===== src/rtl/mem_arbiter_if.sv =====
// Bus bundle for mem_arbiter: I-side and D-side cache request ports plus the shared RAM port.
// The slave modport is the arbiter's view; master is the surrounding caches and RAM model.
interface mem_arbiter_if #(
    parameter int ADDR_W = 16,
    parameter int DATA_W = 64
);
    logic              startReqI;
    logic [ADDR_W-1:0] inAddrI;
    logic [DATA_W-1:0] inDataI;
    logic              isRdI;
    logic              reqFinishI;
    logic [DATA_W-1:0] outDataI;

    logic              startReqD;
    logic [ADDR_W-1:0] inAddrD;
    logic [DATA_W-1:0] inDataD;
    logic              isRdD;
    logic              reqFinishD;
    logic [DATA_W-1:0] outDataD;

    logic              memEn;
    logic [ADDR_W-1:0] memAddr;
    logic [DATA_W-1:0] memData;
    logic              memIsRd;
    logic              memDone;
    logic [DATA_W-1:0] memResult;

    logic              busyM;
    logic              ownerD;

    modport slave (
        input  startReqI, inAddrI, inDataI, isRdI,
        output reqFinishI, outDataI,
        input  startReqD, inAddrD, inDataD, isRdD,
        output reqFinishD, outDataD,
        output memEn, memAddr, memData, memIsRd,
        input  memDone, memResult,
        output busyM, ownerD
    );

    modport master (
        output startReqI, inAddrI, inDataI, isRdI,
        input  reqFinishI, outDataI,
        output startReqD, inAddrD, inDataD, isRdD,
        input  reqFinishD, outDataD,
        input  memEn, memAddr, memData, memIsRd,
        output memDone, memResult,
        input  busyM, ownerD
    );
endinterface


===== src/rtl/mem_arbiter.sv =====
// Two-requester arbiter serialising I-cache and D-cache line transfers onto one RAM port,
// one outstanding transaction at a time, round-robin (or I-first) on ties.
//
// state  | meaning
// S_IDLE | no transaction; evaluate requests and grant one
// S_BUSY | RAM request held on the latched address/data until memDone
// S_DONE | one-cycle reqFinish pulse to the owner, then back to idle
module mem_arbiter #(
    parameter int ADDR_W     = 16,
    parameter int DATA_W     = 64,
    parameter int FIXED_PRIO = 0
) (
    input logic          clk,
    input logic          rstn,
    mem_arbiter_if.slave bus
);
    typedef enum logic [1:0] {
        S_IDLE = 2'd0,
        S_BUSY = 2'd1,
        S_DONE = 2'd2
    } state_t;

    state_t            state_q, state_d;
    logic              last_was_d_q, last_was_d_d;
    logic              owner_q, owner_d;
    logic [ADDR_W-1:0] addr_q, addr_d;
    logic [DATA_W-1:0] data_q, data_d;
    logic              is_rd_q, is_rd_d;
    logic [DATA_W-1:0] result_q, result_d;

    logic gnt_to_d;
    logic mem_en, fin_i, fin_d, busy;

    // On a tie the side that was not served last wins, unless I has fixed priority.
    assign gnt_to_d = (bus.startReqI && bus.startReqD)
                    ? ((FIXED_PRIO != 0) ? 1'b0 : ~last_was_d_q)
                    : bus.startReqD;

    always_ff @(posedge clk or posedge rstn) begin
        if (rstn) begin
            state_q      <= S_IDLE;
            last_was_d_q <= 1'b1;
            owner_q      <= 1'b0;
            addr_q       <= '0;
            data_q       <= '0;
            is_rd_q      <= 1'b0;
            result_q     <= '0;
        end else begin
            state_q      <= state_d;
            last_was_d_q <= last_was_d_d;
            owner_q      <= owner_d;
            addr_q       <= addr_d;
            data_q       <= data_d;
            is_rd_q      <= is_rd_d;
            result_q     <= result_d;
        end
    end

    always_comb begin
        state_d      = state_q;
        last_was_d_d = last_was_d_q;
        owner_d      = owner_q;
        addr_d       = addr_q;
        data_d       = data_q;
        is_rd_d      = is_rd_q;
        result_d     = result_q;
        case (state_q)
            S_IDLE: begin
                if (bus.startReqI || bus.startReqD) begin
                    owner_d = gnt_to_d;
                    addr_d  = gnt_to_d ? bus.inAddrD : bus.inAddrI;
                    data_d  = gnt_to_d ? bus.inDataD : bus.inDataI;
                    is_rd_d = gnt_to_d ? bus.isRdD   : bus.isRdI;
                    state_d = S_BUSY;
                end
            end
            S_BUSY: begin
                if (bus.memDone) begin
                    result_d = bus.memResult;
                    state_d  = S_DONE;
                end
            end
            S_DONE: begin
                last_was_d_d = owner_q;
                state_d      = S_IDLE;
            end
            default: state_d = S_IDLE;
        endcase
    end

    always_comb begin
        mem_en = (state_q == S_BUSY);
        fin_i  = (state_q == S_DONE) && !owner_q;
        fin_d  = (state_q == S_DONE) && owner_q;
        busy   = (state_q != S_IDLE);
    end

    assign bus.memEn      = mem_en;
    assign bus.memAddr    = addr_q;
    assign bus.memData    = data_q;
    assign bus.memIsRd    = is_rd_q;
    assign bus.reqFinishI = fin_i;
    assign bus.reqFinishD = fin_d;
    assign bus.outDataI   = result_q;
    assign bus.outDataD   = result_q;
    assign bus.busyM      = busy;
    assign bus.ownerD     = owner_q;
endmodule


===== src/flat_wrapper.sv =====
// flat-port wrapper written by rule: the top's interface ports become plain ports
module mem_arbiter_flat 
#(
    parameter int ADDR_W     = 16,
    parameter int DATA_W     = 64,
    parameter int FIXED_PRIO = 0
)
  (clk, rstn, bus_startReqI, bus_inAddrI, bus_inDataI, bus_isRdI, bus_reqFinishI, bus_outDataI, bus_startReqD, bus_inAddrD, bus_inDataD, bus_isRdD, bus_reqFinishD, bus_outDataD, bus_memEn, bus_memAddr, bus_memData, bus_memIsRd, bus_memDone, bus_memResult, bus_busyM, bus_ownerD);
  mem_arbiter_if #(.ADDR_W(ADDR_W), .DATA_W(DATA_W)) bus_i ();
  input logic clk;
  input logic rstn;
  input wire logic [$bits(bus_i.startReqI)-1:0] bus_startReqI;
  input wire logic [$bits(bus_i.inAddrI)-1:0] bus_inAddrI;
  input wire logic [$bits(bus_i.inDataI)-1:0] bus_inDataI;
  input wire logic [$bits(bus_i.isRdI)-1:0] bus_isRdI;
  output wire logic [$bits(bus_i.reqFinishI)-1:0] bus_reqFinishI;
  output wire logic [$bits(bus_i.outDataI)-1:0] bus_outDataI;
  input wire logic [$bits(bus_i.startReqD)-1:0] bus_startReqD;
  input wire logic [$bits(bus_i.inAddrD)-1:0] bus_inAddrD;
  input wire logic [$bits(bus_i.inDataD)-1:0] bus_inDataD;
  input wire logic [$bits(bus_i.isRdD)-1:0] bus_isRdD;
  output wire logic [$bits(bus_i.reqFinishD)-1:0] bus_reqFinishD;
  output wire logic [$bits(bus_i.outDataD)-1:0] bus_outDataD;
  output wire logic [$bits(bus_i.memEn)-1:0] bus_memEn;
  output wire logic [$bits(bus_i.memAddr)-1:0] bus_memAddr;
  output wire logic [$bits(bus_i.memData)-1:0] bus_memData;
  output wire logic [$bits(bus_i.memIsRd)-1:0] bus_memIsRd;
  input wire logic [$bits(bus_i.memDone)-1:0] bus_memDone;
  input wire logic [$bits(bus_i.memResult)-1:0] bus_memResult;
  output wire logic [$bits(bus_i.busyM)-1:0] bus_busyM;
  output wire logic [$bits(bus_i.ownerD)-1:0] bus_ownerD;
  assign bus_i.startReqI = bus_startReqI;
  assign bus_i.inAddrI = bus_inAddrI;
  assign bus_i.inDataI = bus_inDataI;
  assign bus_i.isRdI = bus_isRdI;
  assign bus_reqFinishI = bus_i.reqFinishI;
  assign bus_outDataI = bus_i.outDataI;
  assign bus_i.startReqD = bus_startReqD;
  assign bus_i.inAddrD = bus_inAddrD;
  assign bus_i.inDataD = bus_inDataD;
  assign bus_i.isRdD = bus_isRdD;
  assign bus_reqFinishD = bus_i.reqFinishD;
  assign bus_outDataD = bus_i.outDataD;
  assign bus_memEn = bus_i.memEn;
  assign bus_memAddr = bus_i.memAddr;
  assign bus_memData = bus_i.memData;
  assign bus_memIsRd = bus_i.memIsRd;
  assign bus_i.memDone = bus_memDone;
  assign bus_i.memResult = bus_memResult;
  assign bus_busyM = bus_i.busyM;
  assign bus_ownerD = bus_i.ownerD;
  mem_arbiter #(.ADDR_W(ADDR_W), .DATA_W(DATA_W), .FIXED_PRIO(FIXED_PRIO)) u_core (.clk(clk), .rstn(rstn), .bus(bus_i));
endmodule

===== config.mk =====
export PLATFORM = asap7
export DESIGN_NAME = mem_arbiter_flat
export DESIGN_NICKNAME = d
export VERILOG_FILES = /design/src/rtl/mem_arbiter_if.sv /design/src/rtl/mem_arbiter.sv /design/src/flat_wrapper.sv
export SDC_FILE = /design/constraint.sdc
export NUM_CORES = 1
export LEC_CHECK = 0
export ABC_AREA = 1
export BUFFER_PORTS_ARGS = -buffer_cell BUFx2_ASAP7_75t_R
export CAP_MARGIN = 20
export CORE_AREA = 1 1 17.4 16
export CORNER = TC
export CTS_CLUSTER_SIZE = 28
export DETAILED_ROUTE_END_ITERATION = 16
export DIE_AREA = 0 0 18.4 17
export GPL_TIMING_DRIVEN = 1
export PLACE_DENSITY = 0.86
export SYNTH_ARGS = -nofsm -noshare
export SYNTH_HDL_FRONTEND = slang
export SYNTH_SLANG_ARGS = --single-unit

===== constraint.sdc =====
# times in ps, capacitances in fF
create_clock -name clk -period 1150 [get_ports clk]
set_input_delay 57.5 -clock clk [delete_from_list [all_inputs] [get_ports clk]]
set_output_delay 57.5 -clock clk [all_outputs]
set_load 1 [all_outputs]

[Yosys cells after proc, flatten, opt, wreduce, memory -nomap -nowiden]
Cells that the tools add are included.
Storage, ports and cells
  register bits after elaboration: 149
  output and inout port bits: 214
Operators by class
  equal/unequal tests: 4
  muxes and demuxes: 7
  bitwise operators: 1
  reductions and logical operators: 10
Operator list (count)
  $mux 64: 1
  $mux 16: 1
  $reduce_and 2->1: 3
  $mux 2: 2
  $ne 2x1->1 const B: 2
  $pmux 2 s2: 1
  $logic_and 1x1->1: 3
  $eq 2x1->1 const B: 1
  $eq 2x2->1 const B: 1
  $logic_not 2->1: 1
  $mux 1: 2
  $reduce_bool 2->1: 1
  $logic_not 1->1: 1
  $logic_or 1x1->1: 1
  $not 1->1: 1

[Depth between registers and ports, before layout]
Gate-level depths: netlist of the first run.
  depth after elaboration: 3
  depth in mapped cells: 6
  gate-level depth less buffers: 5

[Worst setup path after synthesis of the first run]
Ideal clock, no wire load.
  kind: reg-to-reg
  start: register u_core.state_q[0]
  end: register u_core.result_q[43], in the netlist u_core.bus.outDataD[43]
  library setup time: 26.9 ps
  data arrival time: 194.3 ps
  path slack: 928.8 ps
  stages on the path, launching flop included: 7
  path buffers: 2
  period minus slack after synthesis: 221.2 ps
  path through: DFFASRHQNx1 -> INVx1 -> AND3x4 -> BUFx6f -> BUFx4f -> NAND2x1 -> OAI21x1
On the way
  longest elaborated chain between the ends: 2
Ends and longest elaborated chain
  from (decl): RTL line mem_arbiter.sv:23  | state_t state_q, state_d;
  from (signal assigned): RTL line mem_arbiter.sv:49  | state_q <= state_d;
  $eq 2x1->1: RTL line mem_arbiter.sv:67  | case (state_q)
  $reduce_and 2->1 (no line)
  to (signal assigned): RTL line mem_arbiter.sv:55  | result_q <= result_d;
  to (decl): RTL line mem_arbiter.sv:29  | logic [DATA_W-1:0] result_q, result_d;
No other way between the ends.
A chain may end at the register's enable or synchronous reset.

[Worst setup path in the final report of the first run]
  start: register u_core.last_was_d_q
  end: register u_core.data_q[31], in the netlist u_core.bus.memData[31]
On the way
  longest elaborated chain between the ends: 3
Ends and longest elaborated chain
  from (decl): RTL line mem_arbiter.sv:24  | logic last_was_d_q, last_was_d_d;
  from (signal assigned): RTL line mem_arbiter.sv:50  | last_was_d_q <= last_was_d_d;
  $not 1->1: RTL line mem_arbiter.sv:36  | ? ((FIXED_PRIO != 0) ? 1'b0 : ~last_was_d_q)
  $mux 1: RTL line mem_arbiter.sv:36
  $mux 64: RTL line mem_arbiter.sv:72  | data_d = gnt_to_d ? bus.inDataD : bus.inDataI;
  to (signal assigned): RTL line mem_arbiter.sv:53  | data_q <= data_d;
  to (decl): RTL line mem_arbiter.sv:27  | logic [DATA_W-1:0] data_q, data_d;
No other way between the ends.

==> summary.md, run 1 <==
| Metric | Value |
|---|---|
| Status | `finished, violations left` |
| Failing checks | `max-slew violations` |
| Hold Fails Final Rpt | `0` |
| M3 wire len | `between 1.5 and 2 mm` |
| Max clock buf depth | `2` |
| Fin nets | `around 1800` |
| IO Count | `around 450` |
| Worst path top cell family by delay | `buffers and inverters` |
| Final min period | `~510 ps` |
| Pins Over Slew Limit | `59` |
| Sequential cell area fraction in the yosys report | `between 40% and 50%` |
| Final worst slack | `~640 ps` |
| CP Data Arrival Time | `between 500 and 600 ps` |
| MaxCap Viol Count | `0` |
| Number of H-tree branching levels | `4` |
| Top cell type by total area after synthesis | `DFFASRHQNx1` |
| Layout cell share with drive strength beyond 1 | `roughly 44%` |
| Inst Count DP | `between 1000 and 1500` |
| First-iteration detailed-routing DRC count | `roughly 250` |
| Critical path class | `reg -> reg` |
| Number of fill cells | `roughly 1100` |
| Clk Tree Root Cell | `BUFx4` |
| GRT Total Usage | `between 10 and 15%` |
| First-pass GRT wire length | `~5.5 mm` |
| Residual DRC | `0` |
| Worst Path Max Fanout | `just over 80` |
| Skew-Pair Late Insertion Delay | `~85 ps` |
| DIE HEIGHT | `roughly 17 um` |
| RSZ-0062 raised after global routing | `false` |
| Post-Syn Area per Cell | `roughly 0.14 sq um` |
| Port bufs | `roughly 440` |
| Drt total wl | `3.61 mm` |
| Footprint of the multi-input gates | `50.0 sq um` |
| CTS tree | `done` |
| Ant diodes | `0` |
| HPWL after DPL | `approximately 2.6 mm` |
| TritonCTS buffer count | `17` |
| Cell leakage power | `approximately 120 nW` |
| Critical-path cell list | `INVx1 -> AOI21x1 -> BUFx6f -> INVx4 -> BUFx3 -> NOR2x1 -> OAI21x1 -> BUFx2` |
| Most area-consuming cells after synthesis | `DFFASRHQNx1 45%, OAI21x1 29%, NOR2x1 5.9%` |
| GPL Wtd Cong | `between 0.5 and 0.6` |
| Vias in the first global route | `10869` |
| Register area | `between 50 and 60 sq um` |
| Die width | `about 18 um` |
| Max Clock Freq | `1960 MHz` |
| Netlist Area Pre-Place | `124 sq um` |
| First-pass DRT Iterations | `4` |
| Slew @ Worst Pin | `between 400 and 500 ps` |
| Post-DRT Antenna Nets | `0` |
| Worst path max stage delay | `~100 ps` |
| Kind of end point of the critical path | `register` |
| Class of the worst hold path | `in -> async` |
| Slew headroom | `-31.8%` |
| Core ar. | `between 200 and 250 sq um` |
| GR Overflow Total | `0` |
| Starting Density | `approximately half` |
| Setup TNS | `0 ps` |
| Top-area cell type share of the netlist area | `45.5%` |
| Design Area, Final | `~180 sq um` |
| Total power | `around 990 uW` |
| CP Buf/Inv Count | `5` |
| Rows | `55` |
| DIE AREA | `around 310 sq um` |
| Clock sinks | `~150` |
| Via density | `between 6 and 7` |
| Layout area overhead | `44.1%` |
| Largest net degree at the start of global routing | `84` |
| Slowest CP cell | `INVx4` |
| # setup viols final | `0` |
| Placed Instance Area | `between 150 and 200 sq um` |
| Startpoint Class | `register` |
| Post-CTS resize count | `0` |
| Syn Inst Count | `889` |
| Clock-pin transition on the worst setup and hold timing paths | `between 15 and 20 ps` |
| Routed WL per cell | `between 2 and 2.5 um` |
| M4 Routed Length | `approximately 520 um` |
| Pre-CTS WS | `681 ps` |
| CP required | `around 1200 ps` |
| Yosys reg bits | `149` |
| Routed vias | `10983` |
| Pwr dens | `approximately 5600 nW/um^2` |
| Yosys warns | `1` |
| Non-filler cells, final | `between 1500 and 2000` |
| Clock skew | `about 7 ps` |
| Peak supply drop | `between 3000 and 4000 uV` |
| Count of cell types in the netlist | `17` |
| DRT M2 WL | `989 um` |
| Crit share post-route | `44.4%` |
## repair_timing
item | in CTS | in global routing
endpoints found under the hold margin | 145 | 1
setup buffers | 0 | 0
hold buffers | 226 | 1
## routing by layer
metal	part of all wire (%)	up-vias	track usage (%)
M1	-	4016	-
M2	27	5576	26.4
M3	49	1046	28.3
M4	14	345	6.57
M5	9.5	0	7.11
M6	0	0	0
M7	0	-	0
## power by group
part	total [mW]	internal [mW]	switching [mW]	leakage, nW
clock network	0.145	0.0744	0.0704	7.32
registers	0.305	0.264	0.0409	25.7
logic	0.545	0.243	0.302	87.7
## synth_stat cells
| cell | number |
|---|---|
| NOR2x1 | 84 |
| OAI21x1 | 308 |
| INVx2 | 1 |
| BUFx4f | 4 |
| NAND2x2 | 1 |
| NOR2x2 | 2 |
| BUFx3 | 22 |
| NAND2x1 | 66 |
| AND3x4 | 1 |
| DFFASRHQNx1 | 149 |
| AOI21x1 | 1 |
| AO21x1 | 2 |
| BUFx2 | 84 |
| BUFx6f | 4 |
| BUFx12f | 7 |
| TIEHIx1 | 1 |
| INVx1 | 152 |
## cells by family (layout without fill, tap and decap cells)
logic type | Yosys count | in the layout | share of synthesized area, %
AO/OA/AOI/OAI | 311 | 311 | 29.2
buffers and inverters | 274 | 864 | 14.2
flip-flops | 149 | 149 | 45.5
other | 1 | 149 | 0.0352
AND/OR/NAND/NOR | 154 | 154 | 11.1
## path summary, 6_finish.rpt
check,startpoint,end,slack [ps],depth (start not counted)
setup / recovery,u_core.last_was_d_q$_DFFE_PP1P_,u_core.bus.memData[31]$_DFFE_PP0P_,639,8
hold / removal,rstn,u_core.bus.outDataD[0]$_DFFE_PP0P_,4,2
setup reg to reg,u_core.last_was_d_q$_DFFE_PP1P_,u_core.bus.memData[31]$_DFFE_PP0P_,639,8
hold reg to reg,u_core.bus.outDataD[0]$_DFFE_PP0P_,u_core.bus.outDataD[0]$_DFFE_PP0P_,56,1
max in group asynchronous,rstn,u_core.last_was_d_q$_DFFE_PP1P_,895,3
min in group clk,bus_memResult[35],u_core.bus.outDataD[35]$_DFFE_PP0P_,9,4
## metrics by stage
step           hold slack, ps  utilization [%]
3_3_place_gp             56.1             64.3
4_1_cts                 0.163             73.4
3_5_place_dp             56.4             64.3
5_1_grt                  2.27             73.6
2_1_floorplan            54.8                -
6_report                 4.45             73.6
## placed cells by master (no fill, tap or decap), drive strengths merged
master / instances
AOI21: 1
BUF: 698
NAND2: 67
AND3: 1
INV: 163
CKINVDC: 3
DFFASRHQN: 149
AO21: 2
NOR2: 86
OAI21: 308
TIEHI: 149
## registers in the layout, indices dropped and copies added (netlist names)
register / cells
u_core.bus.memAddr: 16
u_core.bus.memData: 64
u_core.bus.outDataD: 64
u_core.bus.ownerD: 1
u_core.bus.memIsRd: 1
u_core.last_was_d_q: 1
u_core.state_q: 2
## area by class of cell
class	instances	area share, %
timing repair buffer	679	28.0
tie	149	3.64
inverter	153	3.79
sequential	149	31.6
clock inverter	13	1.12
clock buffer	19	2.09
tap	110	1.79
multi-input combinational	465	27.9
(Power assumes the default switching activity.)
==> run 2, diff against run 1 <==
--- a/config.mk
+++ b/config.mk
@@ -8,13 +8,13 @@
 export ABC_AREA = 1
 export BUFFER_PORTS_ARGS = -buffer_cell BUFx2_ASAP7_75t_R
 export CAP_MARGIN = 20
-export CORE_AREA = 1 1 17.4 16
+export CORE_AREA = 1 1 17.9 16.5
 export CORNER = TC
 export CTS_CLUSTER_SIZE = 28
 export DETAILED_ROUTE_END_ITERATION = 16
-export DIE_AREA = 0 0 18.4 17
+export DIE_AREA = 0 0 18.9 17.5
 export GPL_TIMING_DRIVEN = 1
-export PLACE_DENSITY = 0.86
+export PLACE_DENSITY = 0.81
 export SYNTH_ARGS = -nofsm -noshare
 export SYNTH_HDL_FRONTEND = slang
 export SYNTH_SLANG_ARGS = --single-unit
==> constraint.sdc (replaced) <==
# times in ps, capacitances in fF
create_clock -name clk -period 480 [get_ports clk]
set_input_delay 24 -clock clk [delete_from_list [all_inputs] [get_ports clk]]
set_output_delay 24 -clock clk [all_outputs]
set_load 1 [all_outputs]
==> run 2 against run 1 <==
The run ends with negative hold slack unresolved. Cell count grew 26%. Die area is 5.7% higher. Flip-flop and latch count unchanged. Final area is 18% higher. Via count grew 29%. Wire length increased by 40%. Global-route usage grew 0.083 points. Combinational power rose to 2.6 times the previous value. Largest cell class is now buffers. Highest routed layer is now M7. Worst setup slack worse by 540 ps. Non-clock buffer count is 447 higher.
==> summary.md, run 2 (synthesized netlist as in run 1, its figures left out) <==
| Metric | Value |
|---|---|
| Status | `finished, violations left` |
| Failing checks | `negative hold slack` |
| Most common cell after layout, fill and taps aside | `BUFx2` |
| Grt M2 use | `26.8% (+0.48 points)` |
| CTS Hold Buffers Added | `306 (+35%)` |
| Design Area, Final | `211 sq um (+18%)` |
| Crit share post-route | `between 70% and 80%` |
| Layout cell share with drive strength beyond 1 | `56.1% (+12 points)` |
| Max clock buf depth | `2 (unchanged)` |
| TritonCTS buffer count | `17 (unchanged)` |
| Final min period | `~380 ps` |
| Critical path class | `reg -> out` |
| Clk Tree Root Cell | `BUFx4` |
| Reg2reg start | `u_core.last_was_d_q$_DFFE_PP1P_` |
| # setup viols final | `0 (unchanged)` |
| Hold Crit Start | `bus_inDataI[25]` |
| Routed vias | `14155 (+29%)` |
| Most frequent cells in the layout | `1115 x BUFx2, 308 x OAI21x1, 151 x INVx1, 149 x DFFASRHQNx1, 149 x TIEHIx1` |
| Clock sinks | `149 (unchanged)` |
| Skew-Pair Late Insertion Delay | `86 ps (about the same)` |
| Startpoint Class | `register` |
| Largest net degree at the start of global routing | `86 (+2.4%)` |
| Pins Over Slew Limit | `0 (-100%)` |
| Placed Instance Area | `157 sq um (+0.52%)` |
| Number of H-tree branching levels | `4 (unchanged)` |
| HPWL after DPL | `2.47 mm (-3.8%)` |
| Peak supply drop | `4080 uV (+36%)` |
| Residual DRC | `0 (unchanged)` |
| Critical Path Source | `u_core.state_q[0]$_DFFE_PP0P_` |
| CTS tree | `done` |
| IO Count | `445 (unchanged)` |
| CP Data Arrival Time | `354 ps (-222 ps)` |
| Layout area overhead | `70.2%` |
| DIE AREA | `331 sq um (+5.7%)` |
| Number of fill cells | `832 (-22%)` |
| CP required | `456 ps (-759 ps)` |
| Cell leakage power | `156 nW (+30%)` |
| Die width | `18.9 um (+2.7%)` |
| Slew @ Worst Pin | `275 ps (-147 ps)` |
| Fin nets | `2292 (+24%)` |
| GR Layer Usage M4 | `5.30% (-1.3 points)` |
| MaxCap Viol Count | `0 (unchanged)` |
| GRT Total Usage | `13.9% (+0.083 points)` |
| Max Clock Freq | `2650 MHz` |
| Clock-pin transition on the worst setup and hold timing paths | `18 ps (about the same)` |
| Postcts setup bufs | `0 (unchanged)` |
| Setup TNS | `0 ps (unchanged)` |
| Most crowded layer after global routing | `M3` |
| Routed WL per cell | `2.31 um (+11%)` |
| Core ar. | `259 sq um (+6.7%)` |
| Total power | `2.54 mW (+160%)` |
| Clock skew | `6.28 ps (-0.661 ps)` |
| First-pass GRT wire length | `5.85 mm (+6.3%)` |
| Worst R2R Setup Slack | `125 ps (-514 ps)` |
| Drt total wl | `5.05 mm (+40%)` |
| Worst Path Max Fanout | `82 (-1.2%)` |
| Pwr dens | `12000 nW/um^2 (+120%)` |
| Vias in the first global route | `11421 (+5.1%)` |
| Ant diodes | `0 (unchanged)` |
| Util after Layout | `81.5% (+7.9 points)` |
| Rows | `57 (+3.6%)` |
| Post-DRT Antenna Nets | `0 (unchanged)` |
| Final hold slack | `-19.2 ps (-23.7 ps)` |
| Via density | `6.47 (+2.3%)` |
| RSZ-0062 raised after global routing | `false` |
| First-pass DRT Iterations | `4 (unchanged)` |
| Hold Fails Final Rpt | `6 (+6)` |
| First-iteration detailed-routing DRC count | `284 (+12%)` |
| DIE HEIGHT | `17.5 um (+2.9%)` |
| Post-CTS resize count | `0 (unchanged)` |
| Starting Density | `47.9% (-3.2 points)` |
| GPL Wtd Cong | `0.571 (-0.35%)` |
| Class of the worst hold path | `in -> reg` |
| Port bufs | `444 (unchanged)` |
| GR Overflow Total | `0 (unchanged)` |
| M3 Usage GRT | `29.1% (+0.81 points)` |
| Kind of end point of the critical path | `output pin` |
| Slew headroom | `14.1% (+46 points)` |
[run 2: metal layers]
metal / vias to the layer above / share of wire, % / wire [um]
M7: - / 0.16 / 8
M1: 4910 / - / -
M2: 7226 / 25 / 1290
M6: 4 / 0.020 / 1
M3: 1603 / 53 / 2660
M4: 406 / 13 / 666
M5: 6 / 8.4 / 423
[run 2: area by class of cell]
cell class                      count  area [sq um]  share of cell area [%]
Sequential cell                   149          56.5                    26.7
Tap cell                          114          3.32                    1.57
Multi-Input combinational cell    465          50.0                    23.7
Inverter                          153          6.78                    3.21
Tie cell                          149          6.52                    3.08
Clock inverter                     11          1.28                   0.607
Timing Repair Buffer             1126          82.8                    39.2
Clock buffer                       21          4.16                    1.97
[run 2: report_power, final]
part | internal (mW) | total, mW | switching [mW] | leakage (nW)
clock | 0.191 | 0.359 | 0.168 | 7.51
sequential | 0.632 | 0.745 | 0.113 | 25.7
combinational | 0.641 | 1.44 | 0.797 | 123
total | 1.46 | 2.54 | 1.08 | 156
[run 2: final timing paths]
| kind | cells past startpoint | to |
|---|---|---|
| min in group asynchronous | 4 | u_core.bus.outDataD[13]$_DFFE_PP0P_ |
| hold reg to reg | 1 | u_core.bus.outDataD[16]$_DFFE_PP0P_ |
| max in group asynchronous | 5 | u_core.bus.memData[59]$_DFFE_PP0P_ |
| setup / recovery | 3 | bus_busyM |
| hold / removal | 4 | u_core.bus.memData[25]$_DFFE_PP0P_ |
| setup reg to reg | 7 | u_core.bus.memAddr[10]$_DFFE_PP0P_ |
[run 2: worst max-delay path, stage by stage, from the launching register on]
cell	delay, ps
DFFASRHQNx1	83
NAND2x2	29
BUFx10	54
BUFx2	47
[run 2: stage by stage]
stage | setup slack [ps] | hold slack, ps | std cells
2_1_floorplan | 172 | 30.8 | 1037
3_3_place_gp | 185 | 49.3 | 1485
3_5_place_dp | 180 | 49.7 | 1485
4_1_cts | 132 | -41.4 | 1823
5_1_grt | 106 | -23.6 | 2188
6_report | 102 | -19.2 | 2188
==> run 3, diff against run 2 <==
==> constraint.sdc (replaced) <==
# times in ps, capacitances in fF
create_clock -name clk -period 364 [get_ports clk]
set_input_delay 18.2 -clock clk [delete_from_list [all_inputs] [get_ports clk]]
set_output_delay 18.2 -clock clk [all_outputs]
set_load 1 [all_outputs]
==> run 3 against run 2 <==
Critical path depth unchanged. Worst hold slack lost 6.3 ps. Worst setup slack worse by 72 ps. Clock power rose by 26%. Count of clock-buffer cells in the layout grew 2. Total power rose by 31%. Flip-flop and latch count stayed put. Wire length fell by 4.3%. First-iteration DRC count decreased by 25%. Cell count grew 0.32%. The run still ends with negative hold slack unresolved. Largest cell class unchanged. Non-clock buffer count increased by 7.
==> summary.md, run 3 (synthesized netlist as in run 1, its figures left out) <==
| Metric | Value |
|---|---|
| Status | `finished, violations left` |
| Failing checks | `negative hold slack` |
| CTS Hold Buffers Added | `305 (-0.33%)` |
| Slew @ Worst Pin | `196 ps (-78.8 ps)` |
| Drt total wl | `4.83 mm (-4.3%)` |
| Setup TNS | `0 ps (unchanged)` |
| Pins Over Slew Limit | `0 (unchanged)` |
| CP Data Arrival Time | `315 ps (-38 ps)` |
| Critical path class | `reg -> out` |
| CP required | `346 ps (-110 ps)` |
| First-pass DRT Iterations | `4 (unchanged)` |
| Clock skew | `5.79 ps (-0.493 ps)` |
| Largest net degree at the start of global routing | `83 (-3.5%)` |
| Starting Density | `47.9% (unchanged)` |
| DRT M2 WL | `1.22 mm (-5.5%)` |
| Final hold slack | `-25.5 ps (-6.30 ps)` |
| Class of the worst hold path | `in -> reg` |
| Vias in the first global route | `11258 (-1.4%)` |
| Clk Tree Root Cell | `BUFx4` |
| # setup viols final | `0 (unchanged)` |
| Die width | `18.9 um (unchanged)` |
| Max Clock Freq | `3000 MHz` |
| Layout area overhead | `70.6%` |
| Worst R2R Setup Slack | `42 ps (-83 ps)` |
| Number of fill cells | `868 (+4.3%)` |
| Worst Path Max Fanout | `39 (-52%)` |
| IO Count | `445 (unchanged)` |
| Post-CTS resize count | `0 (unchanged)` |
| M3 wire len | `2.57 mm (-3.5%)` |
| Startpoint Class | `register` |
| Fin nets | `2299 (+0.31%)` |
| Ant diodes | `0 (unchanged)` |
| Via density | `6.35 (-1.9%)` |
| Hold Fails Final Rpt | `19 (+13)` |
| Final min period | `between 300 and 400 ps` |
| Most frequent cells in the layout | `1119 x BUFx2, 308 x OAI21x1, 151 x INVx1, 149 x DFFASRHQNx1, 149 x TIEHIx1` |
| Register area | `56.5 sq um (unchanged)` |
| Clock-pin transition on the worst setup and hold timing paths | `18 ps (about the same)` |
| Crit share post-route | `just over 90%` |
| DIE AREA | `331 sq um (unchanged)` |
| Util after Layout | `81.7% (+0.20 points)` |
| Slew headroom | `38.7% (+25 points)` |
| Post-DRT Antenna Nets | `0 (unchanged)` |
| First-iteration detailed-routing DRC count | `213 (-25%)` |
| Port bufs | `444 (unchanged)` |
| MaxCap Viol Count | `0 (unchanged)` |
| GRT Total Usage | `13.8% (-0.16 points)` |
| First-pass GRT wire length | `5.75 mm (-1.8%)` |
| Residual DRC | `0 (unchanged)` |
| Rows | `57 (unchanged)` |
| Pwr dens | `15800 nW/um^2 (+31%)` |
| Core ar. | `259 sq um (unchanged)` |
| M4 Routed Length | `666 um (unchanged)` |
| Routed WL per cell | `2.20 um (-4.6%)` |
| Cell leakage power | `157 nW (+0.68%)` |
| Postcts setup bufs | `0 (unchanged)` |
| Skew-Pair Late Insertion Delay | `85 ps (about the same)` |
| HPWL after DPL | `2.55 mm (+3.1%)` |
| Layout cell share with drive strength beyond 1 | `56.3% (+0.15 points)` |
| Peak supply drop | `5790 uV (+42%)` |
| Most common cell after layout, fill and taps aside | `BUFx2` |
| GPL Wtd Cong | `0.582 (+1.9%)` |
| RSZ-0062 raised after global routing | `false` |
| Clock sinks | `149 (unchanged)` |
| Max clock buf depth | `2 (unchanged)` |
| DIE HEIGHT | `17.5 um (unchanged)` |
| Kind of end point of the critical path | `output pin` |
| Number of H-tree branching levels | `4 (unchanged)` |
| GR Overflow Total | `0 (unchanged)` |
| TritonCTS buffer count | `17 (unchanged)` |
| Routed vias | `13928 (-1.6%)` |
| CTS tree | `done` |
| Footprint of the multi-input gates | `50.0 sq um (unchanged)` |
-- run 3: changes by cell type in the layout (fill, tap and decap cells not counted), sizes merged --
cell     before   now
BUF        1147  1156
CKINVDC       1     0
INV         163   162
-- run 3: critical path: stages, from the launching register on --
cell         delay (ps)
DFFASRHQNx1          83
NAND2x2              32
BUFx6f               38
BUFx2                41
-- run 3: area by class of cell --
type	count	area share, %
Clock buffer	23	1.97
Clock inverter	9	0.392
Inverter	153	3.20
Multi-Input combinational cell	465	23.6
Sequential cell	149	26.7
Tap cell	114	1.57
Tie cell	149	3.08
Timing Repair Buffer	1133	39.5
-- run 3: through the flow --
step           hold WS [ps]  std cells  setup WS, ps  power (mW)  instance area [sq um]
2_1_floorplan          25.0       1037          61.4        2.08                    131
4_1_cts               -46.8       1828          49.6        3.08                    185
5_1_grt               -28.7       2195          20.1        3.43                    212
3_5_place_dp           44.0       1491          90.9        2.47                    158
3_3_place_gp           43.4       1491          92.1        2.44                    158
6_report              -25.5       2195          30.6        3.34                    212
-- run 3: per-layer routing --
layer,vias to the layer above,GRT usage (%),part of all wire [%]
M3,1500,27.8,53
M6,0,0,0
M1,4924,-,-
M4,384,6.03,14
M2,7118,26.5,25
M7,-,0,0
M5,2,7.89,7.8
-- run 3: final timing paths --
path / cells after the start / endpoint / start
max in group asynchronous: 6 / u_core.bus.outDataD[44]$_DFFE_PP0P_ / rstn
min reg2reg: 1 / u_core.bus.outDataD[17]$_DFFE_PP0P_ / u_core.bus.outDataD[17]$_DFFE_PP0P_
min in group asynchronous: 5 / u_core.bus.memAddr[2]$_DFFE_PP0P_ / rstn
max: 3 / bus_busyM / u_core.state_q[0]$_DFFE_PP0P_
min: 4 / u_core.bus.memAddr[3]$_DFFE_PP0P_ / bus_inAddrI[3]
max reg2reg: 7 / u_core.bus.outDataD[16]$_DFFE_PP0P_ / u_core.state_q[0]$_DFFE_PP0P_
-- run 3: where the power goes --
part / total [mW] / internal (mW) / leakage (nW) / switching, mW
logic: 1.91 / 0.862 / 125 / 1.05
registers: 0.978 / 0.834 / 25.7 / 0.144
clock network: 0.451 / 0.245 / 7.09 / 0.206
total: 3.34 / 1.94 / 157 / 1.40
